$ cat src/rtl/serial_adder_n_if.sv
// Request/result bundle for the bit-serial adder: operands and mode in, busy/done and flags out.
interface serial_adder_n_if #(
  parameter int WIDTH = 8
);
  logic             start;
  logic             sub;
  logic [WIDTH-1:0] a;
  logic [WIDTH-1:0] b;
  logic             busy;
  logic             done;
  logic [WIDTH-1:0] sum;
  logic             cout;
  logic             ovf;

  modport master (
    output start, sub, a, b,
    input  busy, done, sum, cout, ovf
  );

  modport slave (
    input  start, sub, a, b,
    output busy, done, sum, cout, ovf
  );
endinterface

$ cat src/rtl/serial_adder_n.sv
// Bit-serial add/sub, LSB first, one bit per clock; result WIDTH+1 cycles after start is accepted.
// No backpressure: start is taken only in IDLE/DONE and ignored while busy; results are held, never stalled.
module serial_adder_n #(
  parameter int WIDTH = 8
) (
  input  logic            clk,
  input  logic            rst,
  serial_adder_n_if.slave bus
);
  localparam int CW = $clog2(WIDTH);

  typedef enum logic [1:0] {IDLE, RUN, DONE} state_t;

  state_t           state;
  logic [CW-1:0]    cnt;
  logic [WIDTH-1:0] a_sr;
  logic [WIDTH-1:0] b_sr;
  logic [WIDTH-1:0] res;
  logic             carry;
  logic             busy_q;
  logic             done_q;
  logic [WIDTH-1:0] sum_q;
  logic             cout_q;
  logic             ovf_q;

  logic             s_bit;
  logic             c_nxt;
  logic [WIDTH-1:0] res_nxt;

  // The single full-adder cell; subtraction arrives as a + ~b + 1 via the preset carry.
  assign s_bit   = a_sr[0] ^ b_sr[0] ^ carry;
  assign c_nxt   = (a_sr[0] & b_sr[0]) | (a_sr[0] & carry) | (b_sr[0] & carry);
  assign res_nxt = {s_bit, res[WIDTH-1:1]};

  always_ff @(posedge clk or posedge rst) begin
    if (rst) begin
      state  <= IDLE;
      cnt    <= '0;
      a_sr   <= '0;
      b_sr   <= '0;
      res    <= '0;
      carry  <= 1'b0;
      busy_q <= 1'b0;
      done_q <= 1'b0;
      sum_q  <= '0;
      cout_q <= 1'b0;
      ovf_q  <= 1'b0;
    end else begin
      case (state)
        IDLE, DONE: begin
          done_q <= 1'b0;
          if (bus.start) begin
            a_sr   <= bus.a;
            b_sr   <= bus.sub ? ~bus.b : bus.b;
            carry  <= bus.sub;
            cnt    <= '0;
            busy_q <= 1'b1;
            state  <= RUN;
          end else begin
            state  <= IDLE;
          end
        end
        RUN: begin
          carry <= c_nxt;
          a_sr  <= a_sr >> 1;
          b_sr  <= b_sr >> 1;
          res   <= res_nxt;
          cnt   <= cnt + CW'(1);
          // On the MSB step, carry is the carry into the MSB and c_nxt the carry out.
          if (cnt == CW'(WIDTH - 1)) begin
            sum_q  <= res_nxt;
            cout_q <= c_nxt;
            ovf_q  <= carry ^ c_nxt;
            busy_q <= 1'b0;
            done_q <= 1'b1;
            state  <= DONE;
          end
        end
        default: begin
          busy_q <= 1'b0;
          done_q <= 1'b0;
          state  <= IDLE;
        end
      endcase
    end
  end

  assign bus.busy = busy_q;
  assign bus.done = done_q;
  assign bus.sum  = sum_q;
  assign bus.cout = cout_q;
  assign bus.ovf  = ovf_q;
endmodule

$ cat src/flat_wrapper.sv
// flat-port wrapper written by rule: the top's interface ports become plain ports
module serial_adder_n_flat 
#(
  parameter int WIDTH = 8
)
  (clk, rst, bus_start, bus_sub, bus_a, bus_b, bus_busy, bus_done, bus_sum, bus_cout, bus_ovf);
  serial_adder_n_if #(.WIDTH(WIDTH)) bus_i ();
  input  logic clk;
  input  logic rst;
  input wire logic [$bits(bus_i.start)-1:0] bus_start;
  input wire logic [$bits(bus_i.sub)-1:0] bus_sub;
  input wire logic [$bits(bus_i.a)-1:0] bus_a;
  input wire logic [$bits(bus_i.b)-1:0] bus_b;
  output wire logic [$bits(bus_i.busy)-1:0] bus_busy;
  output wire logic [$bits(bus_i.done)-1:0] bus_done;
  output wire logic [$bits(bus_i.sum)-1:0] bus_sum;
  output wire logic [$bits(bus_i.cout)-1:0] bus_cout;
  output wire logic [$bits(bus_i.ovf)-1:0] bus_ovf;
  assign bus_i.start = bus_start;
  assign bus_i.sub = bus_sub;
  assign bus_i.a = bus_a;
  assign bus_i.b = bus_b;
  assign bus_busy = bus_i.busy;
  assign bus_done = bus_i.done;
  assign bus_sum = bus_i.sum;
  assign bus_cout = bus_i.cout;
  assign bus_ovf = bus_i.ovf;
  serial_adder_n #(.WIDTH(WIDTH)) u_core (.clk(clk), .rst(rst), .bus(bus_i));
endmodule
$ cat config.mk
export PLATFORM = ihp-sg13g2
export DESIGN_NAME = serial_adder_n_flat
export DESIGN_NICKNAME = d
export VERILOG_FILES = /design/src/rtl/serial_adder_n_if.sv /design/src/rtl/serial_adder_n.sv /design/src/flat_wrapper.sv
export SDC_FILE = /design/constraint.sdc
export NUM_CORES = 1
export LEC_CHECK = 0
export ABC_AREA = 1
export BUFFER_PORTS_ARGS = -buffer_cell sg13g2_buf_2
export CORE_AREA = 18 18 117 120
export CTS_BUF_LIST = sg13g2_buf_4
export DETAILED_ROUTE_END_ITERATION = 10
export DIE_AREA = 0 0 135 138
export GPL_ROUTABILITY_DRIVEN = 0
export SLEW_MARGIN = 20
export SYNTH_ARGS = -nofsm -noshare
export SYNTH_HDL_FRONTEND = slang
export SYNTH_SLANG_ARGS = --single-unit
$ cat constraint.sdc
create_clock -name clk -period 3.5 [get_ports clk]
set_input_delay 0.7 -clock clk [delete_from_list [all_inputs] [get_ports clk]]
set_output_delay 0.7 -clock clk [all_outputs]
set_load 0.005 [all_outputs]
==> impl_results.md, run 1 <==
- Syn Area/Cell: 17.2 sq um
- Worst Path Required: 3.59 ns
- Metal3 WL post-DR: 2400 microns
- Max Freq: 747 MHz
- Power Dens Cells: 421 nW/um^2
- Setup TNS: 0 ns
- Drt pass-1 iters: 4
- Post-CTS Hold Fix Bufs: 0
- Setup Viol. Count Final: 0
- Starting Density: 34.4%
- CTS Buffer Depth: 2
- I/O Buffers: 31
- Final hold violations: 0
- Tap Count: 0
- Synth top area share: 58.8%
- Cell taking the most area after synthesis: dfrbpq_1
- Placement Setup Slack: 1.94 ns
- Gr usage total: 4.16%
- Filler instances: 634
- Share of cells above drive strength 1: 21.1%
- Inserted Clock Buffers: 9
- Internal reg-to-reg setup slack: 2.32 ns
- Top Layer Used: Metal5
- Num Clock Sinks: 40
- Metal2 wire length: 2860 microns
- Die Ht: 138 microns
- Vias in the first global route: 1476
- DRC: 0
- Pin count of the biggest net entering global routing: 9
- Worst Path Max Fanout: 8
- DR WL/cell: 21.9 microns
- Initial antenna violation count: 0
- DR vias: 1355
- Syn Inst Count: 194
- Vias/cell: 5.60
- Synth unique cells: 22
- Worst Setup End Kind: flip-flop
- Yosys warns: 1
- Metal4 WL: 33 microns
- Final Skew: 0.00501 ns
- Critical path cell sequence: buf_2 > nand2_2 > inv_4 > buf_1 > nor2_2 > buf_1 > nand2_1 > o21ai_1
- RSZ-0062 raised after global routing: false
- Synth Flop Type: dfrbpq_1
- Routed Antenna Nets: 0
- Fin. max-slew vios: 0
- P&R area growth vs syn: 12.2%
- Die area: 18600 sq um
- Final WS setup: 2.16 ns
- Setup bufs post-CTS: 0
- Post-cts sizing count: 0
- VDD IR max: 3.23 mV
- Actual slew at the worst max-slew pin: 0.225 ns
- Startpoint Class: input port
- Layout Nets: 264
- Final Instance Area: 3740 sq um
- DP HPWL: 4170 microns
- Leak Pwr: 383 nW
- FF+latch count, synth: 40
- Clock Latency Late Sink: 0.22 ns
- Status: completed
- GRT Residual Overflow: 0
- Max stage delay on crit path: 0.20 ns
- TritonCTS clock tree: done
- Max-fanout violation count: 0
- Core Box Area: 9670 sq um
- Top-count cell post-synth: nand2_1
- Sequential share of the synthesized area: 58.8%
- Root buf cell: buf_4
- Crit share post-route: 38.3%
- Synthesized cell area: 3330 sq um
- Crit path launch: bus_start
- Commonest cells post-synth: nand2_1 (53), dfrbpq_1 (40), inv_1 (22)
- ANT cells: 0
- Num ports: 32
- Dominant cells by area after synthesis: dfrbpq_1 (59%), nand2_1 (12%), o21ai_1 (5.2%)
- WHS: 0.285 ns
- Width of the die: 135 microns
- Row count: 26
- Total Routed Length: 5310 microns
- Total nets after synthesis: 214
- Reg2Reg Launch Point: u_core.state[0]
- Slew HR: 91.0%
- Maxcap violations: 0
- First-pass GRT wire length: 8660 microns
- Htree depth: 3
- Hold_sp: u_core.cnt[2]
- CP most frequent cell: buf_1
- Initial DRC Count: 45
- WP data arrival: 1.43 ns
- Worst Hold Class: flip-flop to flip-flop
- Slowest CP cell: buf_1
- DP Area: 3610 sq um
- Tmin final: 1.34 ns
- Clock transition at the registers of the reported paths: 0.04 ns
- Worst setup path category: input port to flip-flop
[through the flow]
stage | std cells | power, W | utilization, %
finish | 242 | 0.00157 | 38.6
global route | 242 | 0.00168 | 38.6
global placement | 233 | 0.00138 | 37.3
detailed placement | 233 | 0.00140 | 37.3
floorplan | 194 | 0.00128 | -
CTS | 242 | 0.00159 | 38.6
[worst max-delay path: cells and delay by family]
family,cells,cell delay (ns)
buffers and inverters,4,0.42
AND/OR/NAND/NOR,3,0.27
AO/OA/AOI/OAI,1,0.05
[registers in the layout, indices dropped and copies added (netlist names)]
| register | flops |
|---|---|
| u_core.bus.cout | 1 |
| u_core.b_sr | 8 |
| u_core.res | 7 |
| u_core.bus.ovf | 1 |
| u_core.carry | 1 |
| u_core.state | 2 |
| u_core.cnt | 3 |
| u_core.bus.busy | 1 |
| u_core.bus.sum | 8 |
| u_core.a_sr | 8 |
[area by class of cell]
class | count | area [sq um] | area share [%]
clock buffer | 9 | 131 | 3.50
inverter | 25 | 149 | 3.98
multi-input combinational | 121 | 1100 | 29.5
sequential | 40 | 1960 | 52.4
timing repair buffer | 47 | 397 | 10.6
[placed cells by master, fill, tap and decap left out, types with 2 or more instances in the layout]
master,count
a21oi_1,3
a21oi_2,3
a22oi_1,7
buf_1,16
buf_2,31
buf_4,9
dfrbpq_1,40
inv_1,22
inv_4,2
mux2_1,2
nand2_1,53
nand2_2,2
nand3_1,10
nor2_1,5
nor2_2,3
nor3_1,3
o21ai_1,19
xnor2_1,2
xor2_1,7
[kinds of logic after synthesis]
kind of cell	count (synthesis)	share of synthesized area (%)
and+or+nand+nor	77	18.1
DFF	40	58.8
AOI/OAI and AO/OA	33	9.96
buffers and inverters	33	8.12
xor gates and xnor gates	9	3.92
muxes	2	1.09
[final timing paths]
kind,endpoint,depth (start not counted)
max in group asynchronous,u_core.b_sr[7],4
min reg2reg,u_core.cnt[2],2
max,u_core.a_sr[7],8
min in group asynchronous,u_core.res[3],2
max reg2reg,u_core.bus.sum[1],6
min,u_core.cnt[2],2
[routing by layer]
metal / vias to the layer above / GRT usage (%)
Metal5: - / 0
Metal4: 2 / 0
Metal3: 12 / 6.90
Metal2: 594 / 10.0
Metal1: 747 / -
[report_power, final]
group          internal, W  switching, W
logic             0.000173      0.000225
registers         0.000910     0.0000766
clock network    0.0000941     0.0000939
total              0.00118      0.000395
Power figures use the tool's default switching activity.
==> run 2: changes to the inputs <==
--- a/config.mk
+++ b/config.mk
@@ -5,12 +5,12 @@
 export SDC_FILE = /design/constraint.sdc
 export NUM_CORES = 1
 export LEC_CHECK = 0
-export ABC_AREA = 1
+export ABC_AREA = 0
 export BUFFER_PORTS_ARGS = -buffer_cell sg13g2_buf_2
-export CORE_AREA = 18 18 117 120
+export CORE_AREA = 18 18 116 119
 export CTS_BUF_LIST = sg13g2_buf_4
 export DETAILED_ROUTE_END_ITERATION = 10
-export DIE_AREA = 0 0 135 138
+export DIE_AREA = 0 0 134 137
 export GPL_ROUTABILITY_DRIVEN = 0
 export SLEW_MARGIN = 20
 export SYNTH_ARGS = -nofsm -noshare
==> constraint.sdc (replaced) <==
create_clock -name clk -period 1.35 [get_ports clk]
set_input_delay 0.27 -clock clk [delete_from_list [all_inputs] [get_ports clk]]
set_output_delay 0.27 -clock clk [all_outputs]
set_load 0.005 [all_outputs]
==> run 2 against run 1 <==
Combinational power up 150%. Final area fell by 1.2%. Worst hold slack worse by 0.082 ns. Via count decreased by 13%. Non-clock buffer count decreased by 1. Sequential power grew to 2.6 times the previous value. Global-route usage hardly changed. Highest routed layer is now Metal4. Register-to-register slack worse by 2.0 ns.
==> impl_results.md, run 2 <==
- Leak Pwr: 387 nW (+1.3%)
- Syn Inst Count: 154 (-21%)
- Clock Latency Late Sink: 0.23 ns (about the same)
- Post-cts sizing count: 0 (unchanged)
- TritonCTS clock tree: done
- Num ports: 32 (unchanged)
- Max stage delay on crit path: 0.23 ns (+0.03 ns)
- DP HPWL: 3850 microns (-7.6%)
- Worst Setup End Kind: flip-flop
- Total Routed Length: 5060 microns (-4.7%)
- Layout Nets: 223 (-16%)
- Hold_sp: bus_a[7]
- Tmin final: 1.03 ns
- Top-count cell post-synth: dfrbpq_1
- GRT Residual Overflow: 0 (unchanged)
- Max Freq: 971 MHz
- Critical path cell sequence: nand3_1 > nor2_2 > buf_2 > mux2_1
- Die area: 18400 sq um (-1.5%)
- Final Skew: 0.00397 ns (-0.00104 ns)
- RSZ-0062 raised after global routing: false
- Filler instances: 602 (-5.0%)
- Maxcap violations: 0 (unchanged)
- Setup Viol. Count Final: 0 (unchanged)
- Drt pass-1 iters: 4 (unchanged)
- Worst Path Buf+Inv: 1 (-3)
- Tap Count: 0 (unchanged)
- Pin count of the biggest net entering global routing: 9 (unchanged)
- Slowest CP cell: dfrbpq_1
- Initial DRC Count: 33 (-27%)
- DRC: 0 (unchanged)
- First-pass GRT wire length: 8200 microns (-5.3%)
- Sequential share of the synthesized area: 60.5% (+1.7 points)
- DR vias: 1177 (-13%)
- Area of the multi-input gates: 1070 sq um (-2.6%)
- Metal2 wire length: 2590 microns (-9.4%)
- Post-CTS Hold Fix Bufs: 0 (unchanged)
- ANT cells: 0 (unchanged)
- Metal4 WL: 37 microns (+12%)
- Min-Delay Endpoint: u_core.a_sr[7]
- Root buf cell: buf_4
- Clock transition at the registers of the reported paths: 0.04 ns (about the same)
- Num Clock Sinks: 40 (unchanged)
- I/O Buffers: 31 (unchanged)
- Reg2Reg Depth: 4 (-2)
- CTS Buffer Depth: 2 (unchanged)
- Synth unique cells: 24 (+9.1%)
- Worst setup path category: flip-flop to flip-flop
- Placed insts: 192 (-18%)
- FF+latch count, synth: 40 (unchanged)
- Total nets after synthesis: 174 (-19%)
- Crit share post-route: 76.3%
- WP data arrival: 1.14 ns (-0.29 ns)
- Delay-heaviest family, CP: simple AND/OR/NAND/NOR gates
- Fin. max-slew vios: 0 (unchanged)
- Commonest cells post-synth: dfrbpq_1 (40), o21ai_1 (21), inv_1 (17), mux2_1 (17), a22oi_1 (14)
- Routed Antenna Nets: 0 (unchanged)
- Synth top area share: 60.5% (+1.7 points)
- Setup bufs post-CTS: 0 (unchanged)
- Slew HR: 86.7% (-4.3 points)
- Worst reg2reg path endpoint: u_core.bus.sum[1]
- VDD IR max: 4.83 mV (+50%)
- Commonest non-fill, non-tap cell in the layout: dfrbpq_1
- Dominant cells by area after synthesis: dfrbpq_1 (61%), mux2_1 (9.5%), o21ai_1 (5.9%)
- Reg area: 1960 sq um (unchanged)
- Reg2Reg Launch Point: u_core.cnt[0]
- Cell Count, Final, Fillers Out: 201 (-17%)
- Starting Density: 33.8% (-0.65 points)
- Worst Path Max Fanout: 6 (-2)
- Cell taking the most area after synthesis: dfrbpq_1
- Leading cell types in the layout, fill and taps excluded: dfrbpq_1 (40), buf_2 (35), o21ai_1 (21)
- Inserted Clock Buffers: 9 (unchanged)
- Row count: 26 (unchanged)
- Worst Path Required: 1.46 ns (-2.13 ns)
- Setup TNS: 0 ns (unchanged)
- Vias/cell: 5.86 (+4.6%)
- DR WL/cell: 25.2 microns (+15%)
- Synthesized cell area: 3240 sq um (-2.8%)
- Worst Hold Depth: 3 (+1)
- Gr usage total: 4.19% (+0.032 points)
- Status: completed
- Share of cells above drive strength 1: 25.9% (+4.8 points)
- Vias in the first global route: 1300 (-12%)
- P&R area growth vs syn: 14.1%
- Metal3 WL post-DR: 2430 microns (+1.5%)
- Width of the die: 134 microns (-0.74%)
- Synth Flop Type: dfrbpq_1
- Startpoint Class: flip-flop
- Max-fanout violation count: 0 (unchanged)
- Core Box Area: 9580 sq um (-0.98%)
- Worst Hold Class: input port to flip-flop
- Initial antenna violation count: 0 (unchanged)
- Final hold violations: 0 (unchanged)
- Power Dens Cells: 1090 nW/um^2 (+160%)
- Htree depth: 3 (unchanged)
- Yosys warns: 1 (unchanged)
- Actual slew at the worst max-slew pin: 0.334 ns (+0.108 ns)
- Die Ht: 137 microns (-0.72%)
- Syn Area/Cell: 21.0 sq um (+22%)
- Internal reg-to-reg setup slack: 0.32 ns (-2.00 ns)
run 2: changes by cell type in the layout (fill, tap and decap cells not counted), sizes merged, moves of 4 or more:
cell / change
nand2: -51
mux2: +16
inv: -8
a22oi: +7
a21oi: -4
nand3: -4
nor2: -4
run 2: worst max-delay path by stage:
stage | cells after the start | endpoint | slack, ns | startpoint
after CTS | 4 | u_core.bus.sum[1] | 0.31 | u_core.cnt[0]
final | 4 | u_core.bus.sum[1] | 0.32 | u_core.cnt[0]
after detailed placement | 5 | u_core.a_sr[4] | 0.28 | bus_start
after global routing | 4 | u_core.b_sr[0] | 0.23 | u_core.state[0]
after global placement | 5 | u_core.b_sr[2] | 0.29 | bus_start
after floorplan | 1 | u_core.a_sr[0] | 0.18 | rst
run 2: cell type report:
| cell class | count | area share [%] |
|---|---|---|
| Clock buffer | 9 | 3.54 |
| Inverter | 17 | 2.51 |
| Multi-Input combinational cell | 89 | 29.0 |
| Sequential cell | 40 | 53.1 |
| Timing Repair Buffer | 46 | 11.8 |
run 2: worst register-to-register path, stage delays in order (launching register included):
cell and delay, ns:
dfrbpq_1 0.23, nand3_1 0.15, nor2_2 0.20, buf_2 0.17, mux2_1 0.17
run 2: cell families (layout without fill, tap and decap cells):
logic type / count (synthesis) / in the layout / synth area share [%]
mux: 18 / 18 / 10.1
buf+inv: 25 / 72 / 6.34
simple gates: 23 / 23 / 6.95
flops: 40 / 40 / 60.5
compound gates: 38 / 38 / 11.5
xor+xnor: 10 / 10 / 4.49
run 2: stage by stage:
step	utilization, %	hold WS [ns]	area (sq um)	setup slack, ns	total power (W)
floorplan	-	0.267	3240	0.176	0.00328
global placement	37.2	0.289	3560	0.290	0.00356
detailed placement	37.2	0.294	3560	0.281	0.00359
CTS	38.6	0.188	3690	0.312	0.00408
global route	38.6	0.170	3690	0.226	0.00430
finish	38.6	0.203	3690	0.320	0.00404
run 2: per-layer routing:
| layer | vias up | part of all wire [%] | global-route usage [%] |
|---|---|---|---|
| Metal1 | 660 | - | - |
| Metal2 | 510 | 51 | 9.88 |
| Metal3 | 7 | 48 | 7.13 |
| Metal4 | 0 | 0.73 | 0 |
| Metal5 | - | 0 | 0 |
run 2: power by group:
group	switching, W	internal, W
combinational	0.000441	0.000550
sequential	0.000218	0.00234
clock	0.000248	0.000244
